**config.mk**
```make
export PLATFORM = ihp-sg13g2
export DESIGN_NAME = mem_bus_arbiter
export DESIGN_NICKNAME = d
export VERILOG_FILES = /design/src/rtl/mem_bus_arbiter.sv
export SDC_FILE = /design/constraint.sdc
export NUM_CORES = 1
export LEC_CHECK = 0
export BUFFER_PORTS_ARGS = -buffer_cell sg13g2_buf_2
export CORE_UTILIZATION = 45
export DETAILED_ROUTE_END_ITERATION = 6
export GPL_ROUTABILITY_DRIVEN = 0
export GPL_TIMING_DRIVEN = 1
export PLACE_DENSITY = 0.76
export SYNTH_ARGS = -nofsm -noshare
export SYNTH_HDL_FRONTEND = slang
export SYNTH_SLANG_ARGS = --single-unit
```
**constraint.sdc**
```tcl
create_clock -name __clk -period 1.7 [get_ports __clk]
set_clock_uncertainty 0.05 [all_clocks]
set_input_delay 0.085 -clock __clk [delete_from_list [all_inputs] [get_ports __clk]]
set_output_delay 0.085 -clock __clk [all_outputs]
set_load 0.02 [all_outputs]
```
**src/rtl/mem_bus_arbiter.sv**
```systemverilog
// mem_bus_arbiter
//   Shares one memory port between the instruction-fetch unit (f_*) and the
//   load/store unit (d_*). One transaction is in flight at a time. Simultaneous
//   requests alternate round-robin. Misaligned or illegal-size accesses are
//   rejected without touching memory. A Busy watchdog aborts a transaction
//   that never receives mem_ack.
//
// Ports
//   __clk, __rst_n      clock, async active-low reset
//   f_req/f_addr        fetch request (word read only)
//   f_done/f_err        one-cycle completion / error pulses, f_rdata read data
//   d_req/d_addr/d_wdata/d_we/d_size   data request
//   d_done/d_err        one-cycle completion / error pulses, d_rdata load data
//   mem_req/mem_addr/mem_wdata/mem_we/mem_size   memory request (level)
//   mem_ack/mem_rdata   memory completion and read data
//   busy                any state other than StIdle
//   owner               last or current grant, 0 = data, 1 = fetch
//
// state  | meaning
// StIdle | waiting for a request, arbitration happens here
// StBusy | grant latched; memory access running, or a rejected access
//        | spending its single Busy cycle with mem_req low
// StDone | done/err pulse visible for this cycle, requests ignored
module mem_bus_arbiter #(
    parameter int ADDR_W  = 32,
    parameter int DATA_W  = 32,
    parameter int TIMEOUT = 16
) (
    input  logic              __clk,
    input  logic              __rst_n,
    input  logic              f_req,
    input  logic [ADDR_W-1:0] f_addr,
    output logic              f_done,
    output logic              f_err,
    output logic [DATA_W-1:0] f_rdata,
    input  logic              d_req,
    input  logic [ADDR_W-1:0] d_addr,
    input  logic [DATA_W-1:0] d_wdata,
    input  logic              d_we,
    input  logic [1:0]        d_size,
    output logic              d_done,
    output logic              d_err,
    output logic [DATA_W-1:0] d_rdata,
    output logic              mem_req,
    output logic [ADDR_W-1:0] mem_addr,
    output logic [DATA_W-1:0] mem_wdata,
    output logic              mem_we,
    output logic [1:0]        mem_size,
    input  logic              mem_ack,
    input  logic [DATA_W-1:0] mem_rdata,
    output logic              busy,
    output logic              owner
);

    typedef enum logic [1:0] {StIdle, StBusy, StDone} state_t;

    // Down-counter width; at least one bit so TIMEOUT of 0 or 1 still elaborates.
    localparam int TW = (TIMEOUT > 1) ? $clog2(TIMEOUT + 1) : 1;

    state_t            state;
    logic              cur_f;      // current grantee is fetch
    logic              reject;     // latched access failed the alignment check
    logic [TW-1:0]     tmo_cnt;

    logic              gnt_f;
    logic [ADDR_W-1:0] sel_addr;
    logic [DATA_W-1:0] sel_wdata;
    logic              sel_we;
    logic [1:0]        sel_size;
    logic              sel_bad;

    // On a tie the requester that did not win last time gets the port.
    always_comb begin
        gnt_f = f_req;
        if (f_req && d_req) begin
            gnt_f = ~owner;
        end
    end

    always_comb begin
        sel_addr  = gnt_f ? f_addr : d_addr;
        sel_wdata = gnt_f ? '0 : d_wdata;
        sel_we    = gnt_f ? 1'b0 : d_we;
        sel_size  = gnt_f ? 2'd2 : d_size;
        sel_bad   = 1'b0;
        case (sel_size)
            2'd1:    sel_bad = sel_addr[0];
            2'd2:    sel_bad = (sel_addr[1:0] != 2'b00);
            2'd3:    sel_bad = 1'b1;
            default: sel_bad = 1'b0;
        endcase
    end

    assign busy = (state != StIdle);

    always_ff @(posedge __clk or negedge __rst_n) begin
        if (!__rst_n) begin
            state     <= StIdle;
            cur_f     <= 1'b0;
            reject    <= 1'b0;
            tmo_cnt   <= '0;
            owner     <= 1'b0;
            f_done    <= 1'b0;
            f_err     <= 1'b0;
            f_rdata   <= '0;
            d_done    <= 1'b0;
            d_err     <= 1'b0;
            d_rdata   <= '0;
            mem_req   <= 1'b0;
            mem_addr  <= '0;
            mem_wdata <= '0;
            mem_we    <= 1'b0;
            mem_size  <= 2'd0;
        end else begin
            f_done <= 1'b0;
            f_err  <= 1'b0;
            d_done <= 1'b0;
            d_err  <= 1'b0;
            case (state)
                StIdle: begin
                    if (f_req || d_req) begin
                        owner     <= gnt_f;
                        cur_f     <= gnt_f;
                        mem_addr  <= sel_addr;
                        mem_wdata <= sel_wdata;
                        mem_we    <= sel_we;
                        mem_size  <= sel_size;
                        reject    <= sel_bad;
                        mem_req   <= ~sel_bad;
                        tmo_cnt   <= TW'(TIMEOUT);
                        state     <= StBusy;
                    end
                end
                StBusy: begin
                    if (reject) begin
                        // mem_req never rose, so any mem_ack here is stray.
                        reject <= 1'b0;
                        f_err  <= cur_f;
                        d_err  <= ~cur_f;
                        state  <= StDone;
                    end else if (mem_ack) begin
                        // Ack beats a coincident timeout expiry.
                        mem_req <= 1'b0;
                        if (!mem_we) begin
                            if (cur_f) f_rdata <= mem_rdata;
                            else       d_rdata <= mem_rdata;
                        end
                        f_done <= cur_f;
                        d_done <= ~cur_f;
                        state  <= StDone;
                    end else if ((TIMEOUT != 0) && (tmo_cnt == TW'(1))) begin
                        mem_req <= 1'b0;
                        f_err   <= cur_f;
                        d_err   <= ~cur_f;
                        state   <= StDone;
                    end else if (tmo_cnt != '0) begin
                        tmo_cnt <= tmo_cnt - TW'(1);
                    end
                end
                StDone: begin
                    state <= StIdle;
                end
                default: begin
                    state <= StIdle;
                end
            endcase
        end
    end

endmodule

```
; ---- Word-level counts from Yosys, hierarchy flattened
; Index checks and enable logic that the tools add are counted.
[totals]
register_bits = 145
word_cells = 84
[classes]
n_eq_ne = 12
muxes = 38
n_bitwise = 4
add_sub_neg = 1
n_reduce_logical = 14
[op_table]
columns = op, count
row1 = $mux W32, 2
row2 = $mux W5, 5
row3 = $mux W1, 21
row4 = $mux W2, 5
row5 = $ne A2 B2 Y1 const B, 5
row6 = $pmux W5 S2, 1
row7 = $reduce_and A5 Y1, 2
row8 = $reduce_and A2 Y1, 3
row9 = $reduce_and A6 Y1, 1
row10 = $reduce_bool A2 Y1, 3
row11 = $eq A5 B1 Y1 const B, 1
row12 = $reduce_bool A5 Y1, 1
row13 = $sub A5 B1 Y5 const B, 1
row14 = $eq A2 B1 Y1 const B, 2
row15 = $eq A2 B2 Y1 const B, 2
row16 = $ne A4 B4 Y1 const B, 1
row17 = $not A1 Y1, 4
row18 = $pmux W1 S2, 2
row19 = $pmux W2 S2, 1
row20 = $reduce_and A4 Y1, 1
row21 = $ne A3 B3 Y1 const B, 1
row22 = $pmux W1 S3, 1
row23 = $logic_not A2 Y1, 1
row24 = $logic_and A1 B1 Y1, 1
row25 = $logic_or A1 B1 Y1, 1

; ---- Depth between registers and ports, before layout
; Gate-level depths: netlist of the first run.
[logic_depth]
word_depth = 8
depth_mapped = 7

; ---- Least setup slack after synthesis of the first run
; OpenSTA, ideal clock, no wires.
[synth_timing]
kind = register -> register
startpoint = register, netlist name cur_f
endpoint = register mem_addr[0]
n_path_buf = 2
stages_incl_launch_ff = 7
period_less_slack_ns = 1.261
t_arrival_ns = 1.089
required_ns = 1.528
setup_slack_ns = 0.439
path_cell_list = dfrbpq_1 -> nand2_1 -> and2_1 -> buf_1 -> buf_1 -> mux2_1 -> mux2_1
[synth_rtl]
columns = item, line
row1 = "end signal, assigned", 124  ; mem_addr <= sel_addr;
row2 = "end, declared", 45  ; output logic [ADDR_W-1:0] mem_addr,

==> run_results.csv, run 1 <==
group,metric,value,unit
synth,synthCells,465,
synth,synthesis.area,11000,sq um
final_layout,nFillCells,927,
final_layout,regArea,7100,sq um
pwr,power_density,909,nW/um^2
clock_network,htreeDepth,5,
global_routing,grt_max_degree,17,
detailed_routing,vias,5421,
place,placed_area,13700,sq um
synth,synth.avg_cell_area,23.7,sq um
sta,tightest_slew,0.295,ns
clock_network,root_buffer,"buf_8",
global_routing,overflow,0,
sta,finalCritPeriodShare,94.3,%
global_routing,grtUsageTotal,11.2,%
run_status,status,"finished, violations left",
floorplan,dieHeight,192,um
global_routing,antenna_found_initial,0,
synth,synth_nets,601,
sta,drv_fanout,1,
setup_path,crit_type,"register to register",
run_status,violations,"max-fanout violations",
sta,rsz0062_at_grt,"no",
synth,synth.distinct_cells,24,
clock_network,clk_latency,0.37,ns
detailed_routing,wirelength,30.9,mm
worst_hold_path,min_from,"d_req",
synth,synth_top_area_share,64.4,%
final_layout,area_growth,58.6,%
floorplan,coreArea,24200,sq um
sta,slew_viol_final,0,
floorplan,taps,0,
clock_network,clock-sinks,145,
clock_network,cts_buffer_depth,3,
detailed_routing,drtIter0Drc,379,
detailed_routing,drc,0,
place,place_ws,0.244,ns
setup_path,critPathCaptureType,"register",
final_layout,nets,1096,
global_routing,grt_pass1_vias,5739,
setup_path,cp-startpoint,"cur_f",
synth,yosysSeqAreaShare,64.4,%
setup_path,critical_path_arrival,1.80,ns
setup_path,start_kind,"register",
detailed_routing,detail-route-antenna-nets,0,
setup_path,critPathRequiredTime,1.90,ns
floorplan,placementRows,41,
sta,worst_slack,0.0965,ns
worst_hold_path,min_path_type,"primary input to register",
sta,min_period,1.60,ns
sta,hold_viol,0,
setup_path,max_stage_delay,0.40,ns
floorplan,start_util,45.6,%
sta,tns,0,ns
clock_network,clk_pin_slew_worst_paths,0.03,ns
place,port_buffers,273,
detailed_routing,drtPass1Iterations,4,
synth,synth_area_leaders,"dfrbpq_1, mux2_1, o21ai_1, nand2_1, inv_1",
clock_network,cts_buffers,49,
flow_run,cap_violations,0,
sta,setup_viol,0,
place,dpl.hpwl,20.6,mm
detailed_routing,wl_per_cell,31.8,um
pwr,vdd_drop_max,9.98,mV
sta,slew_headroom,88.3,%
floorplan,io_pins,274,
pwr,leakagePower,615,nW
setup_path,r2r-start,"cur_f",
pwr,power,0.0159,W
final_layout,stdcell_area,17500,sq um
synth,ys_ff_latch,145,
floorplan,dieArea,36700,sq um
clock_network,cts_tree,"done",
synth,synth_ff_type,"dfrbpq_1",
setup_path,slowest_stage,"dlygate4sd3_1",
final_layout,n_antenna_cell,0,
sta,max_freq,624,MHz
final_layout,multi_input_area,3440,sq um
floorplan,die_w,192,um
synth,synth_warnings,1,
global_routing,grt_pass1_wl,45.7,mm
synth,synth_top_area_cell,"dfrbpq_1",
setup_path,path_max_fanout,8,
setup_path,path_cells,"nand2_1, and2_1, buf_2, buf_2, mux2_1, dlygate4sd3_1, mux2_1",
final_layout,layout-drive-gt1-share,34.2,%
detailed_routing,viasPerCell,5.57,
per-stage QoR:
step	util (%)	cells	hold WS [ns]
6_report	72.3	973	0.0103
5_1_grt	72.3	973	0.00625
4_1_cts	72.3	973	0.0123
3_5_place_dp	56.7	776	0.214
3_3_place_gp	56.7	776	0.208
2_1_floorplan	-	465	0.132
repair_timing:
item / in CTS / in global routing
setup buffers: 0 / 0
endpoints found under the setup margin: 0 / 22
hold buffers: 133 / 0
gates resized for setup: 0 / 2
endpoints found under the hold margin: 141 / 0
cells in the mapped netlist, types with 3 or more instances:
cell type,number
a21o_1,6
buf_1,15
mux2_1,129
buf_8,3
nand2_1,38
dfrbpq_1,145
o21ai_1,42
nor2_1,10
nor3_1,3
buf_2,3
a21oi_1,7
buf_4,3
inv_1,42
nand3_1,5
cell families (layout without fill, tap and decap cells):
| logic type | count (synthesis) | count (layout) | synth area share [%] |
|---|---|---|---|
| buffers and inverters | 66 | 574 | 4.35 |
| DFF | 145 | 145 | 64.4 |
| muxes | 129 | 129 | 21.2 |
| and+or+nand+nor | 69 | 69 | 5.15 |
| AOI/OAI and AO/OA | 56 | 56 | 4.82 |
layer usage:
| metal | global-route usage [%] | up-vias | routed length, um |
|---|---|---|---|
| Metal1 | - | 2710 | - |
| Metal2 | 29.0 | 2551 | 16800 |
| Metal3 | 16.8 | 160 | 12900 |
| Metal4 | 0.512 | 0 | 1180 |
| Metal5 | 0 | - | 0 |
report_power, final:
group	switching (W)	internal, W
sequential	0.000637	0.00677
combinational	0.00231	0.00214
clock	0.00121	0.00281
cells in the final DEF, fill, tap and decap left out:
master | synthesis | routed
nand2b_1 | 2 | 2
buf_4 | 3 | 1
a22oi_1 | 1 | 1
a21oi_1 | 7 | 7
buf_2 | 3 | 281
nor4_1 | 2 | 2
nand4_1 | 1 | 1
and2_1 | 2 | 2
nand2_1 | 38 | 38
nor2b_2 | 1 | 1
buf_8 | 3 | 33
nand3_1 | 5 | 5
inv_1 | 42 | 57
buf_1 | 15 | 53
nor3_2 | 1 | 1
or2_1 | 1 | 1
o21ai_1 | 42 | 42
buf_16 | 0 | 16
mux2_1 | 129 | 129
dlygate4sd3_1 | 0 | 133
a21o_1 | 6 | 6
nor2_1 | 10 | 10
dfrbpq_1 | 145 | 145
or4_1 | 1 | 1
nor3_1 | 3 | 3
or3_1 | 2 | 2
flip-flops by register name (all words and copies together), names as in the netlist, 2 cells and up:
name       cells
tmo_cnt        5
mem_wdata     32
f_rdata       32
mem_size       2
mem_addr      32
state          2
d_rdata       32
cell type report:
type | instances | area share [%]
Clock buffer | 49 | 8.61
Clock inverter | 15 | 0.467
Inverter | 42 | 1.31
Multi-Input combinational cell | 254 | 19.7
Sequential cell | 145 | 40.6
Timing Repair Buffer | 468 | 29.3
worst max-delay path: cells and delay by family, from the launching register on:
kind                   cells  cell delay, ns
buffers and inverters      3            0.72
muxes                      2            0.31
DFF                        1            0.23
and+or+nand+nor            2            0.17
worst paths after layout:
path                                 endpoint  slack [ns]  cells after the start
worst max-delay path             mem_addr[26]         0.1                      7
worst min-delay path                  mem_req        0.01                      5
worst max register to register   mem_addr[26]         0.1                      7
worst min register to register  mem_wdata[13]        0.23                      2
max in group asynchronous        mem_addr[20]        1.21                      3
min in group asynchronous       mem_wdata[12]        0.02                      2
Note: power is estimated with default switching activity, not from simulation.
==> run 2: changes to the inputs <==
- CORE_UTILIZATION: 45 -> 49
- PLACE_DENSITY: 0.76 -> 0.82
==> run_results.csv, run 2 (synthesis gave the netlist of run 1 again) <==
group,metric,value,unit
run_status,status,"finished, violations left",
run_status,violations,"max-fanout violations",
sta,max_freq,626,MHz
detailed_routing,drtIter0Drc,444,
floorplan,coreArea,22000,sq um
setup_path,crit_buf_inv,2,
pwr,power_density,915,nW/um^2
floorplan,start_util,50.1,%
setup_path,cpMostUsedCell,"mux2_1",
detailed_routing,wl_per_cell,33.2,um
setup_path,critPathRequiredTime,1.89,ns
setup_path,max_stage_delay,0.39,ns
floorplan,dieHeight,185,um
floorplan,placementRows,39,
sta,tns,0,ns
final_layout,nFillCells,739,
clock_network,htreeDepth,5,
clock_network,cts_buffers,49,
sta,slew_viol_final,0,
detailed_routing,metal4WireLength,1.50,mm
global_routing,grt_max_degree,17,
global_routing,antenna_found_initial,0,
setup_path,path_max_fanout,8,
floorplan,die_w,185,um
clock_network,postCtsResizedCells,0,
sta,finalCritPeriodShare,93.9,%
place,port_buffers,273,
pwr,leakagePower,484,nW
floorplan,dieArea,34200,sq um
setup_path,critical_path_arrival,1.79,ns
sta,rsz0062_at_grt,"no",
clock_network,cts_buffer_depth,3,
sta,hold_viol,0,
detailed_routing,drtPass1Iterations,4,
sta,slew_headroom,88.2,%
sta,drv_fanout,1,
detailed_routing,wirelength,32.2,mm
setup_path,start_kind,"register",
setup_path,crit_type,"register to register",
clock_network,clk_pin_slew_worst_paths,0.03,ns
detailed_routing,wl_metal3,13.1,mm
floorplan,taps,0,
detailed_routing,viasPerCell,5.73,
setup_path,cp_top_family,"buffers and inverters",
setup_path,critPathCaptureType,"register",
final_layout,final_cell_mix,"buf_2, dfrbpq_1, dlygate4sd3_1",
floorplan,io_pins,274,
clock_network,cts_tree,"done",
final_layout,n_antenna_cell,0,
global_routing,overflow,0,
sta,min_period,1.60,ns
detailed_routing,vias,5573,
detailed_routing,wl_metal2,17.7,mm
final_layout,layout-drive-gt1-share,33.5,%
setup_path,reg2reg_slack,0.10,ns
clock_network,clock-sinks,145,
worst_hold_path,min_path_type,"primary input to register",
place,dpl.hpwl,20.5,mm
detailed_routing,drc,0,
setup_path,slowest_stage,"dlygate4sd3_1",
global_routing,grt_pass1_vias,5808,
detailed_routing,detail-route-antenna-nets,0,
flow_run,cap_violations,0,
global_routing,grtUsageTotal,12.5,%
sta,setup_viol,0,
final_layout,nets,1095,
clock_network,clk_latency,0.36,ns
global_routing,grt_pass1_wl,47.2,mm
setup_path,path_cells,"nand2_1, and2_1, buf_1, mux2_1, dlygate4sd3_1, mux2_1",
final_layout,final_common_cell,"buf_2",
sta,worst_slack,0.103,ns
sta,tightest_slew,0.297,ns
place,place_ws,0.234,ns
final_layout,area_growth,58.3,%
pwr,vdd_drop_max,15.6,mV
clock_network,root_buffer,"buf_8",
## run 2: cell types whose count changed in the layout (fill, tap and decap cells not counted)
cell and change:
dlygate4sd3_1 -1, buf_1 +7, buf_2 -7
## run 2: path summary, 6_finish.rpt
| kind | depth (start not counted) | end | from |
|---|---|---|---|
| hold / removal | 4 | mem_req | f_req |
| hold reg to reg | 2 | mem_wdata[4] | mem_wdata[4] |
| min in group asynchronous | 2 | mem_addr[16] | __rst_n |
| setup reg to reg | 6 | mem_addr[28] | cur_f |
| max in group asynchronous | 3 | mem_wdata[14] | __rst_n |
| setup / recovery | 6 | mem_addr[28] | cur_f |
## run 2: report_power, final
group	switching (W)	internal [W]	total (W)
sequential	0.000661	0.00677	0.00744
combinational	0.00232	0.00213	0.00444
clock	0.00126	0.00281	0.00408
## run 2: metrics by stage
step	cell area (sq um)	hold WS, ns	utilization [%]	std cells	total power (W)
2_1_floorplan	11000	0.132	-	465	0.00965
3_3_place_gp	13700	0.208	62.3	776	0.0114
3_5_place_dp	13700	0.211	62.3	776	0.0115
4_1_cts	17400	0.00538	79.3	972	0.0158
5_1_grt	17400	0.0295	79.3	972	0.0166
6_report	17400	0.0166	79.3	972	0.0160
## run 2: worst min-delay path: stages
cell and delay (ns):
buf_2 0.06, a22oi_1 0.07, a21oi_1 0.08, o21ai_1 0.08
## run 2: layer usage
layer,track usage [%],part of all wire (%),up-vias
Metal5,0,0,-
Metal4,0.709,4.6,0
Metal3,17.9,41,199
Metal2,33.1,55,2661
Metal1,-,-,2713
## run 2: cell type report
| type | count | area [sq um] | area share, % |
|---|---|---|---|
| Clock buffer | 49 | 1500 | 8.62 |
| Multi-Input combinational cell | 254 | 3440 | 19.7 |
| Inverter | 42 | 229 | 1.31 |
| Clock inverter | 15 | 81.6 | 0.468 |
| Sequential cell | 145 | 7100 | 40.7 |
| Timing Repair Buffer | 467 | 5090 | 29.2 |
## run 2: timing repair
| action | in CTS | in global routing |
|---|---|---|
| hold buffers | 132 | 0 |
| setup buffers | 0 | 0 |
| endpoints found under the hold margin | 138 | 0 |
==> run 3: changes to the inputs <==
- SETUP_SLACK_MARGIN: default -> 0.4
==> run_results.csv, run 3 (synthesis gave the netlist of run 1 again) <==
group,metric,value,unit
run_status,status,"finished, violations left",
run_status,violations,"max-fanout violations",
global_routing,antenna_found_initial,0,
detailed_routing,detail-route-antenna-nets,0,
detailed_routing,viasPerCell,5.77,
global_routing,grt_pass1_vias,5932,
sta,drv_fanout,1,
pwr,vdd_drop_max,9.15,mV
floorplan,dieArea,34200,sq um
floorplan,coreArea,22000,sq um
sta,rsz0062_at_grt,"yes",
sta,worst_slack,0.443,ns
global_routing,grtUsageTotal,13.0,%
setup_path,path_cells,"nor2b_2, nand3_1, or3_2, buf_8, buf_2, mux2_1",
final_layout,nets,1112,
final_layout,final_common_cell,"buf_2",
place,place_ws,0.234,ns
detailed_routing,wl_metal3,13.3,mm
setup_path,critPathCaptureType,"register",
floorplan,io_pins,274,
sta,tns,0,ns
global_routing,grt_max_degree,17,
detailed_routing,drtPass1Iterations,4,
sta,slew_viol_final,0,
sta,max_freq,796,MHz
final_layout,final_cell_mix,"buf_2, dfrbpq_1, dlygate4sd3_1",
detailed_routing,wl_metal2,18.6,mm
floorplan,start_util,50.1,%
global_routing,overflow,0,
pwr,power_density,911,nW/um^2
global_routing,grt_pass1_wl,48.8,mm
detailed_routing,drtIter0Drc,437,
setup_path,crit_type,"register to register",
clock_network,clk_pin_slew_worst_paths,0.03,ns
sta,hold_viol,0,
detailed_routing,drc,0,
setup_path,start_kind,"register",
sta,slew_headroom,88.6,%
clock_network,cts_buffer_depth,3,
final_layout,nFillCells,722,
sta,tightest_slew,0.286,ns
floorplan,taps,0,
setup_path,slowest_stage,"or3_2",
detailed_routing,metal4WireLength,1.71,mm
clock_network,cts_tree,"done",
detailed_routing,wirelength,33.6,mm
setup_path,critical_path_arrival,1.45,ns
worst_hold_path,min_path_type,"primary input to register",
sta,finalCritPeriodShare,73.9,%
sta,min_period,1.26,ns
flow_run,cap_violations,0,
detailed_routing,wl_per_cell,34.0,um
setup_path,path_max_fanout,6,
place,dpl.hpwl,20.5,mm
setup_path,crit_buf_inv,2,
floorplan,placementRows,39,
setup_path,cp_top_family,"simple AND/OR/NAND/NOR gates",
clock_network,root_buffer,"buf_8",
final_layout,area_growth,60.3,%
final_layout,postLayoutCoreUtil,80.3,%
place,placed_area,13700,sq um
clock_network,clk_latency,0.36,ns
pwr,leakagePower,476,nW
final_layout,stdcell_area,17700,sq um
clock_network,cts_buffers,49,
final_layout,n_antenna_cell,0,
setup_path,critPathRequiredTime,1.89,ns
sta,setup_viol,0,
setup_path,max_stage_delay,0.27,ns
final_layout,layout-drive-gt1-share,35.4,%
clock_network,htreeDepth,5,
place,port_buffers,273,
floorplan,dieHeight,185,um
detailed_routing,vias,5711,
floorplan,die_w,185,um
clock_network,clock-sinks,145,
==> run 3: through the flow <==
| stage | total power, W | std cells | hold WS [ns] |
|---|---|---|---|
| floorplan | 0.00965 | 465 | 0.132 |
| global placement | 0.0114 | 776 | 0.208 |
| detailed placement | 0.0115 | 776 | 0.211 |
| CTS | 0.0158 | 988 | 0.00538 |
| global route | 0.0167 | 989 | 0.0382 |
| finish | 0.0161 | 989 | 0.0128 |
==> run 3: per-layer routing <==
| metal | track usage (%) | part of all wire, % |
|---|---|---|
| Metal2 | 34.5 | 55 |
| Metal3 | 18.0 | 40 |
| Metal4 | 1.47 | 5.1 |
| Metal5 | 0 | 0 |
==> run 3: power by group <==
| group | total (W) | switching, W | internal, W |
|---|---|---|---|
| Combinational | 0.00454 | 0.00237 | 0.00217 |
| Clock | 0.00410 | 0.00128 | 0.00281 |
| Sequential | 0.00746 | 0.000682 | 0.00678 |
==> run 3: final cells by class <==
| cell class | instances | area, sq um | area share, % |
|---|---|---|---|
| timing repair buffer | 484 | 5300 | 30.0 |
| sequential | 145 | 7110 | 40.2 |
| clock buffer | 49 | 1500 | 8.51 |
| inverter | 42 | 230 | 1.30 |
| multi-input combinational | 254 | 3450 | 19.5 |
| clock inverter | 15 | 81.6 | 0.462 |
==> run 3: tightest hold or removal path: stages <==
cell	delay [ns]
buf_2	0.07
a22oi_1	0.07
a21oi_1	0.08
o21ai_1	0.08
==> run 3: final timing paths <==
kind                                 to          from  slack (ns)  cells past startpoint
min reg2reg                mem_wdata[4]  mem_wdata[4]        0.23                      2
min in group asynchronous    f_rdata[9]       __rst_n        0.12                      2
max reg2reg                  d_rdata[6]      state[0]        0.44                      6
max                          d_rdata[6]      state[0]        0.44                      6
min                             mem_req         f_req        0.01                      4
max in group asynchronous    d_rdata[2]       __rst_n        1.10                      3
==> run 3: what timing repair did <==
action	4_1_cts	5_1_grt
pin swaps	3	2
setup buffers	16	1
resized for setup	9	15
hold buffers	132	0
gates cloned	0	0
hold endpoints to repair	136	0
setup endpoints to repair	77	85
